==> config.mk <==
export PLATFORM = ihp-sg13g2
export DESIGN_NAME = imem_fetch_responder
export DESIGN_NICKNAME = d
export VERILOG_FILES = /design/src/rtl/imem_fetch_responder_pkg.sv /design/src/rtl/imem_fetch_responder_line_buf.sv /design/src/rtl/imem_fetch_responder.sv
export SDC_FILE = /design/constraint.sdc
export NUM_CORES = 1
export LEC_CHECK = 0
export BUFFER_PORTS_ARGS = -buffer_cell sg13g2_buf_2
export CELL_PAD_IN_SITES_DETAIL_PLACEMENT = 2
export CELL_PAD_IN_SITES_GLOBAL_PLACEMENT = 2
export CORE_MARGIN = 25
export CORE_UTILIZATION = 39
export CTS_BUF_LIST = sg13g2_buf_4
export DETAILED_ROUTE_END_ITERATION = 12
export PLACE_DENSITY = 0.82
export SLEW_MARGIN = 20
export SYNTH_ARGS = -nofsm -noshare
export SYNTH_HDL_FRONTEND = slang
export SYNTH_HIERARCHICAL = 1
export SYNTH_SLANG_ARGS = --single-unit
==> constraint.sdc <==
create_clock -name clk -period 2.8 [get_ports clk]
set_input_delay 0.56 -clock clk [delete_from_list [all_inputs] [get_ports clk]]
set_output_delay 0.56 -clock clk [all_outputs]
set_load 0.01 [all_outputs]
==> src/rtl/imem_fetch_responder_pkg.sv <==
// ============================================================================
// Module      : imem_fetch_responder_pkg
// Description : Shared types, constants and FSM encoding for the fetch responder.
// Revision    : 1.0 - initial release
// ============================================================================
`default_nettype none

package imem_fetch_responder_pkg;

  typedef logic [31:0] addr_t;
  typedef logic [31:0] data_t;
  typedef logic        enable_t;

  // addi x0,x0,0
  localparam data_t IMEM_NOP_INSTR = 32'h0000_0013;

  typedef enum logic [1:0] {
    IDLE  = 2'd0,
    WAIT  = 2'd1,
    DRAIN = 2'd2
  } imem_state_e;

endpackage

`default_nettype wire

==> src/rtl/imem_fetch_responder_line_buf.sv <==
// ============================================================================
// Module      : imem_line_buf
// Description : One instruction entry (valid/tag/data) with word-tag compare.
// Revision    : 1.0 - initial release
// ============================================================================
`default_nettype none

module imem_line_buf
  import imem_fetch_responder_pkg::*;
(
  input  logic  clk,
  input  logic  rst,
  input  logic  inv_i,
  input  logic  fill_i,
  input  addr_t fill_addr_i,
  input  data_t fill_data_i,
  input  addr_t cmp_addr_i,
  output logic  valid_o,
  output addr_t addr_o,
  output data_t data_o,
  output logic  match_o
);

  logic  valid_q;
  addr_t addr_q;
  data_t data_q;
  logic  w_unused_lsb;

  // Invalidate wins over a simultaneous fill.
  always_ff @(posedge clk or posedge rst) begin
    if (rst) begin
      valid_q <= 1'b0;
      addr_q  <= '0;
      data_q  <= '0;
    end else if (inv_i) begin
      valid_q <= 1'b0;
    end else if (fill_i) begin
      valid_q <= 1'b1;
      addr_q  <= fill_addr_i;
      data_q  <= fill_data_i;
    end
  end

  assign valid_o      = valid_q;
  assign addr_o       = addr_q;
  assign data_o       = data_q;
  assign match_o      = valid_q && (addr_q[31:2] == cmp_addr_i[31:2]);
  assign w_unused_lsb = ^cmp_addr_i[1:0];

endmodule

`default_nettype wire

==> src/rtl/imem_fetch_responder.sv <==
// ============================================================================
// Module      : imem_fetch_responder
// Description : Fetch-side instruction responder with line buffer and a
//               single outstanding req/ack bus read. Optional next-line
//               prefetch entry enabled by defining IMEM_PREFETCH_EN.
// Revision    : 1.0 - initial release
// ============================================================================
`default_nettype none

module imem_fetch_responder
  import imem_fetch_responder_pkg::*;
#(
  parameter data_t       NOP_INSTR      = IMEM_NOP_INSTR,
  parameter int unsigned TIMEOUT_CYCLES = 256
) (
  input  logic    clk,
  input  logic    rst,
  input  addr_t   pc_i,
  input  logic    fence_i,
  output data_t   instruction_o,
  output enable_t stall_c_o,
  output logic    mem_req_o,
  output addr_t   mem_addr_o,
  input  logic    mem_ack_i,
  input  data_t   mem_rdata_i,
  output logic    err_o
);

  localparam int unsigned     CNT_W = $clog2(TIMEOUT_CYCLES + 1);
  localparam logic [CNT_W-1:0] C_TMO = CNT_W'(TIMEOUT_CYCLES);

  imem_state_e      state_q, state_d;
  addr_t            req_addr_q, req_addr_d;
  logic [CNT_W-1:0] cnt_q, cnt_d;
  logic             err_q;

  addr_t w_pc_al;
  logic  w_req, w_xfer, w_hit, w_buf_hit;
  addr_t w_addr;
  logic  w_buf_fill, w_buf_inv;
  addr_t w_buf_fill_addr;
  data_t w_buf_fill_data;
  logic  w_buf_valid, w_buf_match;
  addr_t w_buf_addr;
  data_t w_buf_data;

  assign w_pc_al   = {pc_i[31:2], 2'b00};
  assign w_buf_hit = w_buf_match && !fence_i;
  // Reset forces the bus idle immediately, even between edges.
  assign mem_req_o  = w_req && !rst;
  assign mem_addr_o = w_addr;
  assign w_xfer     = mem_req_o && mem_ack_i;
  assign err_o      = err_q;

  imem_line_buf u_buf (
    .clk         (clk),
    .rst         (rst),
    .inv_i       (w_buf_inv),
    .fill_i      (w_buf_fill),
    .fill_addr_i (w_buf_fill_addr),
    .fill_data_i (w_buf_fill_data),
    .cmp_addr_i  (pc_i),
    .valid_o     (w_buf_valid),
    .addr_o      (w_buf_addr),
    .data_o      (w_buf_data),
    .match_o     (w_buf_match)
  );

`ifdef IMEM_PREFETCH_EN
  logic  pf_tag_q, pf_tag_d;
  logic  w_pf_fill, w_pf_inv, w_pf_valid, w_pf_match, w_pf_hit, w_promote, w_pf_needed;
  addr_t w_pf_addr, w_next;
  data_t w_pf_data;

  imem_line_buf u_pf (
    .clk         (clk),
    .rst         (rst),
    .inv_i       (w_pf_inv),
    .fill_i      (w_pf_fill),
    .fill_addr_i (req_addr_q),
    .fill_data_i (mem_rdata_i),
    .cmp_addr_i  (pc_i),
    .valid_o     (w_pf_valid),
    .addr_o      (w_pf_addr),
    .data_o      (w_pf_data),
    .match_o     (w_pf_match)
  );

  assign w_pf_hit      = w_pf_match && !fence_i;
  assign w_hit         = w_buf_hit || w_pf_hit;
  assign w_next        = w_buf_addr + 32'd4;
  assign w_pf_needed   = w_buf_valid && (!w_pf_valid || (w_pf_addr[31:2] != w_next[31:2]));
  // A promoted entry leaves pf unless a prefetch fill lands on the same edge.
  assign w_pf_inv      = fence_i || (w_promote && !w_pf_fill);
  assign instruction_o = w_buf_hit ? w_buf_data : (w_pf_hit ? w_pf_data : NOP_INSTR);

  always_ff @(posedge clk or posedge rst) begin
    if (rst) pf_tag_q <= 1'b0;
    else     pf_tag_q <= pf_tag_d;
  end
`else
  logic w_unused_buf;

  assign w_hit         = w_buf_hit;
  assign w_unused_buf  = w_buf_valid ^ (^w_buf_addr);
  assign instruction_o = w_buf_hit ? w_buf_data : NOP_INSTR;
`endif

  assign stall_c_o = !w_hit;
  assign w_buf_inv = fence_i;

  always_comb begin
    state_d         = state_q;
    req_addr_d      = req_addr_q;
    w_req           = 1'b0;
    w_addr          = req_addr_q;
    w_buf_fill      = 1'b0;
    w_buf_fill_addr = w_pc_al;
    w_buf_fill_data = mem_rdata_i;
`ifdef IMEM_PREFETCH_EN
    pf_tag_d        = pf_tag_q;
    w_pf_fill       = 1'b0;
    w_promote       = 1'b0;
`endif
    case (state_q)
      IDLE: begin
        if (!fence_i && !w_hit) begin
          w_req      = 1'b1;
          w_addr     = w_pc_al;
          req_addr_d = w_pc_al;
`ifdef IMEM_PREFETCH_EN
          pf_tag_d   = 1'b0;
`endif
          if (mem_ack_i) w_buf_fill = 1'b1;
          else           state_d    = WAIT;
        end
`ifdef IMEM_PREFETCH_EN
        else if (!fence_i && w_buf_hit && w_pf_needed) begin
          w_req      = 1'b1;
          w_addr     = w_next;
          req_addr_d = w_next;
          pf_tag_d   = 1'b1;
          if (mem_ack_i) w_pf_fill = 1'b1;
          else           state_d   = WAIT;
        end
`endif
      end
      WAIT: begin
        w_req = 1'b1;
        if (fence_i) begin
          state_d = mem_ack_i ? IDLE : DRAIN;
        end else if (mem_ack_i) begin
          state_d = IDLE;
`ifdef IMEM_PREFETCH_EN
          if (pf_tag_q) w_pf_fill = 1'b1;
          else
`endif
          if (req_addr_q[31:2] == pc_i[31:2]) begin
            w_buf_fill      = 1'b1;
            w_buf_fill_addr = req_addr_q;
          end
        end
      end
      DRAIN: begin
        w_req = 1'b1;
        if (mem_ack_i) state_d = IDLE;
      end
      default: state_d = IDLE;
    endcase
`ifdef IMEM_PREFETCH_EN
    if (w_pf_hit && !w_buf_hit && !w_buf_fill) begin
      w_promote       = 1'b1;
      w_buf_fill      = 1'b1;
      w_buf_fill_addr = w_pf_addr;
      w_buf_fill_data = w_pf_data;
    end
`endif
  end

  always_comb begin
    cnt_d = cnt_q;
    if (w_xfer)
      cnt_d = '0;
    else if ((state_q == WAIT || state_q == DRAIN) && cnt_q != C_TMO)
      cnt_d = cnt_q + 1'b1;
  end

  always_ff @(posedge clk or posedge rst) begin
    if (rst) begin
      state_q    <= IDLE;
      req_addr_q <= '0;
      cnt_q      <= '0;
      err_q      <= 1'b0;
    end else begin
      state_q    <= state_d;
      req_addr_q <= req_addr_d;
      cnt_q      <= cnt_d;
      if (cnt_d == C_TMO) err_q <= 1'b1;
    end
  end

endmodule

`default_nettype wire

==> results of run 1 <==
[stage by stage]
step	utilization [%]	setup slack, ns	area (um2)	cells
3_5_place_dp	45.5	0.105	10500	560
6_report	46.7	0.211	10800	582
2_1_floorplan	-	0.614	9200	400
5_1_grt	46.7	0.0261	10800	582
3_3_place_gp	45.5	0.165	10500	560
4_1_cts	46.7	0.136	10800	582
[state kept, by name, summed over array words and instances (netlist names)]
register	cells
u_buf/data_o	32
state_q	2
cnt_q	9
req_addr_q	32
u_buf/valid_o	1
err_o	1
u_buf/addr_o	30
[layout make-up]
cell class / count / area, um2
Clock inverter: 5 / 27.2
Clock buffer: 17 / 247
Sequential cell: 107 / 5240
Inverter: 10 / 54.4
Fill cell: 1409 / 12300
Multi-Input combinational cell: 268 / 3690
Timing Repair Buffer: 175 / 1550
[path summary, 6_finish.rpt]
check,start,to,slack (ns),depth (start not counted)
max reg2reg,u_buf/addr_o[13],u_buf/data_o[10],0.75,12
max in group asynchronous,rst,req_addr_q[9],1.49,5
min reg2reg,req_addr_q[0],req_addr_q[0],0.28,1
min in group asynchronous,rst,req_addr_q[0],0.57,2
max,pc_i[19],instruction_o[26],0.21,10
min,req_addr_q[0],req_addr_q[0],0.28,1
[routing by layer]
layer | part of all wire, % | wire length [um]
Metal2 | 60 | 12500
Metal3 | 39 | 8140
Metal4 | 0.28 | 57
Metal5 | 0 | 0
[power breakdown]
part	switching, uW	total, uW	internal [uW]
logic	230	539	310
registers	128	2560	2430
clock network	326	555	228
[repair_timing]
action	CTS	global route
setup endpoints to repair	0	2
gates resized for setup	0	1
hold buffers	0	0
[worst max-delay path, cell delays in order]
cell     delay, ns
buf_2         0.08
xor2_1        0.13
nor4_2        0.16
nand4_1       0.17
nor4_2        0.24
nor2b_1       0.16
buf_4         0.13
buf_1         0.17
and2_1        0.14
buf_2         0.09
[layout by cell type, fill, tap and decap left out, types with 13 or more instances in the layout]
| cell type | n |
|---|---|
| nor2_1 | 13 |
| mux2_1 | 88 |
| xnor2_1 | 23 |
| buf_4 | 19 |
| xor2_1 | 42 |
| inv_1 | 15 |
| buf_2 | 139 |
| and2_1 | 29 |
| buf_1 | 33 |
| dfrbpq_1 | 107 |
==> results.json, run 1 <==
{
  "status": "finished, violations left",
  "violations": "max-fanout violations",
  "die-area_um2": 41400,
  "vias": 3460,
  "area_growth_pct": 17.6,
  "grtUsagemetal4_pct": 0,
  "cts-root-buf": "buf_4",
  "tightest_slew_ns": 0.379,
  "cts_buffer_depth": 2,
  "syn_area_um2": 9200,
  "routed_wl_um": 20700,
  "rows": 40,
  "max_slew_margin_pct": 84.9,
  "setup_viol": 0,
  "routedWlPerCell_um": 35.6,
  "total_power_uw": 3650,
  "track_usage_pct": 6.86,
  "place_congestion": 0.519,
  "critPathCaptureType": "primary output",
  "fin_hold_ws_ns": 0.282,
  "cts.clk_slew.worst_paths_ns": 0.05,
  "clkLatencyLatePin_ns": 0.31,
  "initial_core_util_pct": 39.7,
  "path_max_fanout": 8,
  "p_per_area_nw_per_um2": 337,
  "finalCritPeriodShare_pct": 92.5,
  "synthesis.instances": 400,
  "clock_skew_ns": 0.00679,
  "die_h_um": 204,
  "overflow": 0,
  "cts.sinks": 107,
  "worstHoldPathType": "register to register",
  "tap_cells": 0,
  "worst-endpoint-required_ns": 2.24,
  "maxSlewViolCount": 0,
  "avgSynthCellArea_um2": 23.0,
  "fin_setup_tns_ns": 0,
  "startpoint_type": "input pin",
  "drt-pass1-iter-count": 4,
  "num_io_pins": 135,
  "syn-num-nets": 468,
  "rsz0062_at_grt": "false",
  "core_um2": 23200,
  "grt_max_degree": 17,
  "grt_pass1_wl_um": 31800,
  "drive_above_1_share_pct": 28.9,
  "h-tree-depth": 4,
  "peakVddDrop_mv": 2.55,
  "maxCapViolations": 0,
  "drt_iter0_drc": 170,
  "cts_tree": "done",
  "metal2_usage_pct": 18.5,
  "cts_buffers": 17,
  "grt_pass1_vias": 4172,
  "post-cts-setup-buffer-count": 0,
  "crit_arrival_ns": 2.03,
  "ant_nets": 0,
  "dp_hpwl_um": 17000,
  "p_leak_uw": 0.828,
  "fin_crit_ns": 2.59,
  "nNetsFinal": 647,
  "antenna_found_initial": 0,
  "route.detailed.drc": 0,
  "ys_warn_count": 4,
  "top_usage_layer": "Metal2",
  "hold_viol_final": 0,
  "avgViaCountPerCell": 5.95,
  "crit_type": "input pin to primary output",
  "fmax_ghz": 0.386,
  "drv_fanout": 1,
  "die_w_um": 204,
  "metal3_usage_pct": 9.85,
  "antenna_cells": 0,
  "io_buffers": 132
}
(Power assumes the default switching activity.)
==> run 2: changes to the inputs <==
--- a/config.mk
+++ b/config.mk
@@ -5,14 +5,14 @@
 export SDC_FILE = /design/constraint.sdc
 export NUM_CORES = 1
 export LEC_CHECK = 0
-export BUFFER_PORTS_ARGS = -buffer_cell sg13g2_buf_2
 export CELL_PAD_IN_SITES_DETAIL_PLACEMENT = 2
 export CELL_PAD_IN_SITES_GLOBAL_PLACEMENT = 2
 export CORE_MARGIN = 25
-export CORE_UTILIZATION = 39
+export CORE_UTILIZATION = 44
 export CTS_BUF_LIST = sg13g2_buf_4
 export DETAILED_ROUTE_END_ITERATION = 12
-export PLACE_DENSITY = 0.82
+export DONT_BUFFER_PORTS = 1
+export PLACE_DENSITY = 0.81
 export SLEW_MARGIN = 20
 export SYNTH_ARGS = -nofsm -noshare
 export SYNTH_HDL_FRONTEND = slang
==> run 2 against run 1 <==
The flow still finishes with violations (max-fanout violations). Via count fell by 12%. Global-route usage is 0.14 points lower. Worst hold slack better by 0.028 ns. Cell area is 11% lower. Sequential power barely moved. Wire length fell by 9.7%. Setup slack gained 0.049 ns. Clock-buffer cell count is the same. Largest power group unchanged.
==> results.json, run 2 (same netlist as run 1, synthesis figures left out) <==
{
  "tap_cells": 0,
  "antenna_cells": 0,
  "worst-endpoint-required_ns": 2.24,
  "fin_setup_tns_ns": 0,
  "routed_wl_um": 18700,
  "dr_wl_metal3_um": 8040,
  "drv_fanout": 1,
  "cts_buffer_depth": 2,
  "cts.sinks": 107,
  "stdcell_count": 445,
  "route.detailed.drc": 0,
  "drive_above_1_share_pct": 8.09,
  "crit_chain": "xor2_1, nor4_2, nand4_1, nor4_2, nor2b_1, buf_8, buf_2, and2_1",
  "peakVddDrop_mv": 3.27,
  "maxSlewViolCount": 0,
  "antenna_found_initial": 0,
  "crit_arrival_ns": 1.98,
  "vias": 3038,
  "p_leak_uw": 0.702,
  "hold_viol_final": 0,
  "finalCritPeriodShare_pct": 90.7,
  "tightest_slew_ns": 0.400,
  "cts_hold_buffers": 0,
  "path_delay_family": "simple AND/OR/NAND/NOR gates",
  "grt_pass1_wl_um": 28400,
  "crit_buf_inv": 2,
  "ant_nets": 0,
  "rsz0062_at_grt": "false",
  "cts_buffers": 17,
  "grt_pass1_vias": 3555,
  "clkLatencyLatePin_ns": 0.30,
  "cpMaxStageDelayCell": "nor2b_1",
  "drt_iter0_drc": 139,
  "critPathCaptureType": "primary output",
  "dp_cells": 423,
  "clock_skew_ns": 0.00852,
  "dp_hpwl_um": 15200,
  "violations": "max-fanout violations",
  "crit_type": "input pin to primary output",
  "grt_max_degree": 17,
  "io_buffers": 0,
  "avgViaCountPerCell": 6.83,
  "die_h_um": 195,
  "final_common_cell": "dfrbpq_1",
  "die-area_um2": 37900,
  "nNetsFinal": 510,
  "total_power_uw": 3560,
  "cts.clk_slew.worst_paths_ns": 0.05,
  "track_usage_pct": 6.72,
  "rows": 37,
  "path_max_fanout": 8,
  "overflow": 0,
  "num_io_pins": 135,
  "status": "finished, violations left",
  "pre_cts_ws_ns": 0.234,
  "wl_metal2_um": 10700,
  "cts_tree": "done",
  "die_w_um": 195,
  "area_growth_pct": 4.65,
  "max_slew_margin_pct": 84.1,
  "p_per_area_nw_per_um2": 369,
  "fmax_ghz": 0.394,
  "h-tree-depth": 4,
  "cts-root-buf": "buf_4",
  "wl_metal4_um": 1,
  "fin_crit_ns": 2.54,
  "setup_viol": 0,
  "routedWlPerCell_um": 42.0,
  "worstHoldPathType": "input pin to register",
  "setup_ws_ns": 0.260,
  "place_congestion": 0.538,
  "startpoint_type": "input pin",
  "cts_resized": 0,
  "drt-pass1-iter-count": 4,
  "slowest_delay_ns": 0.32,
  "core_um2": 20100,
  "cp_common_cell": "nor4_2",
  "maxCapViolations": 0,
  "initial_core_util_pct": 45.7,
  "layout_common_cells": "dfrbpq_1 (107), mux2_1 (88), xor2_1 (42), and2_1 (29), buf_1 (27)",
  "post-cts-setup-buffer-count": 0
}
[run 2: power breakdown]
part,switching [uW],internal (uW)
registers,126,2430
logic,193,253
clock network,327,228
total,645,2910
[run 2: final timing paths]
kind / from / to / slack (ns) / cells after the start
max in group asynchronous: rst / req_addr_q[31] / 1.55 / 4
min: mem_ack_i / state_q[1] / 0.31 / 1
min reg2reg: req_addr_q[1] / req_addr_q[1] / 0.31 / 1
max: pc_i[13] / instruction_o[28] / 0.26 / 8
max reg2reg: u_buf/addr_o[13] / u_buf/data_o[4] / 0.74 / 12
min in group asynchronous: rst / cnt_q[0] / 0.44 / 1
[run 2: routing by layer]
metal   up-vias  GRT usage, %  share of wire, %
Metal4        0             0            0.0053
Metal5        -             0                 0
Metal1     1542             -                 -
Metal3        2          10.3                43
Metal2     1494          17.3                57
[run 2: final cells by class]
cell class	count	area, um2
Fill cell	1190	10500
Inverter	10	54.4
Sequential cell	107	5240
Multi-Input combinational cell	268	3680
Clock buffer	17	247
Clock inverter	5	27.2
Timing Repair Buffer	38	374
[run 2: stage by stage]
step / cell area, um2 / utilization, % / hold slack [ns]
final: 9630 / 47.8 / 0.310
after global routing: 9630 / 47.8 / 0.265
after CTS: 9630 / 47.8 / 0.298
after detailed placement: 9350 / 46.4 / 0.309
after global placement: 9350 / 46.4 / 0.292
after floorplan: 9200 / - / 0.272
==> run 3: changes to the inputs <==
--- a/config.mk
+++ b/config.mk
@@ -8,13 +8,13 @@
 export CELL_PAD_IN_SITES_DETAIL_PLACEMENT = 2
 export CELL_PAD_IN_SITES_GLOBAL_PLACEMENT = 2
 export CORE_MARGIN = 25
-export CORE_UTILIZATION = 44
+export CORE_UTILIZATION = 45
 export CTS_BUF_LIST = sg13g2_buf_4
 export DETAILED_ROUTE_END_ITERATION = 12
 export DONT_BUFFER_PORTS = 1
-export PLACE_DENSITY = 0.81
+export HOLD_SLACK_MARGIN = 0.15
+export PLACE_DENSITY = 0.83
 export SLEW_MARGIN = 20
 export SYNTH_ARGS = -nofsm -noshare
 export SYNTH_HDL_FRONTEND = slang
-export SYNTH_HIERARCHICAL = 1
 export SYNTH_SLANG_ARGS = --single-unit
==> run 3 against run 2 <==
The flow still finishes with violations (max-fanout violations). Fmax rose by 2.5%. Sequential cell count did not move. Clock power rose by 2%. Non-clock buffer count rose by 5. First-iteration DRC count rose by 4.3%. Clock-buffer cell count did not move. Die area rose by 2.5%. Largest cell class unchanged. Largest power group unchanged. Highest routed layer unchanged.
==> results.json, run 3 <==
{
  "finalCritPeriodShare_pct": 88.5,
  "routed_wl_um": 20000,
  "rsz0062_at_grt": "false",
  "cts.sinks": 107,
  "tap_cells": 0,
  "hold_viol_final": 0,
  "violations": "max-fanout violations",
  "cts.clk_slew.worst_paths_ns": 0.05,
  "seq_area_frac_synth_pct": 53.9,
  "clock_skew_ns": 0.0101,
  "post-cts-setup-buffer-count": 0,
  "cts_buffer_depth": 2,
  "p_leak_uw": 0.743,
  "p_per_area_nw_per_um2": 359,
  "cts_buffers": 17,
  "synth_flop_cell": "dfrbpq_1",
  "fin_hold_ws_ns": 0.317,
  "synth_top_area_share_pct": 53.9,
  "syn-num-nets": 500,
  "fin_crit_ns": 2.48,
  "tightest_slew_ns": 0.407,
  "yosysUniqueCellTypes": 30,
  "vias": 3259,
  "peakVddDrop_mv": 2.84,
  "grt_pass1_wl_um": 30400,
  "grt_max_degree": 17,
  "startpoint_type": "input pin",
  "max_slew_margin_pct": 83.8,
  "route.detailed.drc": 0,
  "h-tree-depth": 4,
  "maxSlewViolCount": 0,
  "slowest_delay_ns": 0.29,
  "layout_common_cells": "dfrbpq_1 (107), mux2_1 (92), xnor2_1 (38), buf_1 (35), and2_1 (32)",
  "final_common_cell": "dfrbpq_1",
  "nFillCells": 1252,
  "crit_arrival_ns": 1.92,
  "path_max_fanout": 8,
  "synth.largest_area_cell": "dfrbpq_1",
  "grt_pass1_vias": 3838,
  "critPathCaptureType": "primary output",
  "avgSynthCellArea_um2": 22.5,
  "maxCapViolations": 0,
  "synthTopCellsByArea": "dfrbpq_1 (54%), mux2_1 (17%), xnor2_1 (5.7%)",
  "fmax_ghz": 0.403,
  "die_h_um": 197,
  "fin_setup_tns_ns": 0,
  "crit_type": "input pin to primary output",
  "area_growth_pct": 1.53,
  "dp_hpwl_um": 16100,
  "drt_iter0_drc": 145,
  "setup_viol": 0,
  "cts_resized": 0,
  "pre_cts_ws_ns": 0.213,
  "die-area_um2": 38800,
  "crit_chain": "xnor2_1, nand4_1, nor4_2, a21oi_1, buf_2, buf_2, mux2_1",
  "drv_fanout": 1,
  "cts-root-buf": "buf_4",
  "ys_warn_count": 1,
  "synthesis.instances": 432,
  "ant_nets": 0,
  "io_buffers": 0,
  "final_cell_area_um2": 9870,
  "place_congestion": 0.550,
  "overflow": 0,
  "dpl_cell_area_um2": 9590,
  "yosysMostFrequentCell": "dfrbpq_1",
  "drive_above_1_share_pct": 6.13,
  "nNetsFinal": 538,
  "core_um2": 21000,
  "worstHoldPathType": "input pin to register",
  "syn_area_um2": 9720,
  "setup_ws_ns": 0.321,
  "cp_common_cell": "buf_2",
  "worst-endpoint-required_ns": 2.24,
  "cpMaxStageDelayCell": "a21oi_1",
  "cts_hold_buffers": 0,
  "rows": 38,
  "antenna_found_initial": 0,
  "routedWlPerCell_um": 42.2,
  "netlist_top_cells_count": "dfrbpq_1 (107), mux2_1 (92), xnor2_1 (38), and2_1 (32), xor2_1 (30)",
  "avgViaCountPerCell": 6.89,
  "yosys_register_bits": 107,
  "drt-pass1-iter-count": 4,
  "num_io_pins": 135,
  "initial_core_util_pct": 46.2,
  "die_w_um": 197,
  "cts_tree": "done",
  "status": "finished, violations left",
  "clkLatencyLatePin_ns": 0.30,
  "track_usage_pct": 7.08,
  "antenna_cells": 0
}
run 3: cell types whose count changed in the layout (fill, tap and decap cells not counted), sizes merged, moves of 3 or more:
cell	delta
nand2b	+8
and2	+3
a21oi	+6
xor2	-12
nand3	+5
buf	+5
nor2	-5
nand4	+7
inv	-6
mux2	+3
xnor2	+15
run 3: cell families (layout without fill, tap and decap cells):
family | after synthesis | in the layout | share of synthesized area [%]
xor gates and xnor gates | 68 | 68 | 10.2
AOI/OAI and AO/OA | 20 | 20 | 2.00
and+or+nand+nor | 117 | 117 | 11.6
DFF | 107 | 107 | 53.9
buffers and inverters | 28 | 69 | 5.10
muxes | 92 | 92 | 17.2
run 3: path summary, 6_finish.rpt:
| path | end | start | depth (start not counted) | slack (ns) |
|---|---|---|---|---|
| max in group asynchronous | u_buf.data_o[9] | rst | 5 | 1.41 |
| hold / removal | state_q[1] | mem_ack_i | 1 | 0.32 |
| setup / recovery | mem_addr_o[16] | pc_i[8] | 7 | 0.32 |
| setup reg to reg | u_buf.addr_o[31] | u_buf.addr_o[18] | 9 | 0.60 |
| hold reg to reg | req_addr_q[0] | req_addr_q[0] | 1 | 0.32 |
| min in group asynchronous | u_buf.addr_o[14] | rst | 2 | 0.60 |
run 3: stage by stage:
step                utilization (%)  total power, uW  instances
floorplan                         -             2900        432
global placement               45.6             2980        450
detailed placement             45.6             3010        451
CTS                            46.9             3570        473
global route                   46.9             3680        473
finish                         46.9             3540        473
run 3: area by class of cell:
cell class	count	area, um2	share of cell area [%]
Clock buffer	17	247	2.50
Clock inverter	5	27.2	0.276
Multi-Input combinational cell	297	3980	40.4
Sequential cell	107	5240	53.1
Inverter	4	23.6	0.239
Timing Repair Buffer	43	347	3.51
run 3: worst max-delay path: cells and delay by family:
family,cells,cell delay (ns)
simple gates,2,0.40
mux,1,0.20
buf+inv,2,0.32
xor+xnor,1,0.14
compound gates,1,0.29
run 3: layer usage:
| layer | routed length, um | vias to the layer above | part of all wire (%) | global-route usage [%] |
|---|---|---|---|---|
| Metal4 | 96 | 0 | 0.48 | 0.114 |
| Metal5 | 0 | - | 0 | 0 |
| Metal2 | 10900 | 1587 | 55 | 17.7 |
| Metal1 | - | 1655 | - | - |
| Metal3 | 8970 | 17 | 45 | 11.2 |
run 3: where the power goes:
part	internal [uW]	switching, uW	total, uW
clock	228	338	567
combinational	252	223	475
sequential	2380	121	2500
total	2860	682	3540
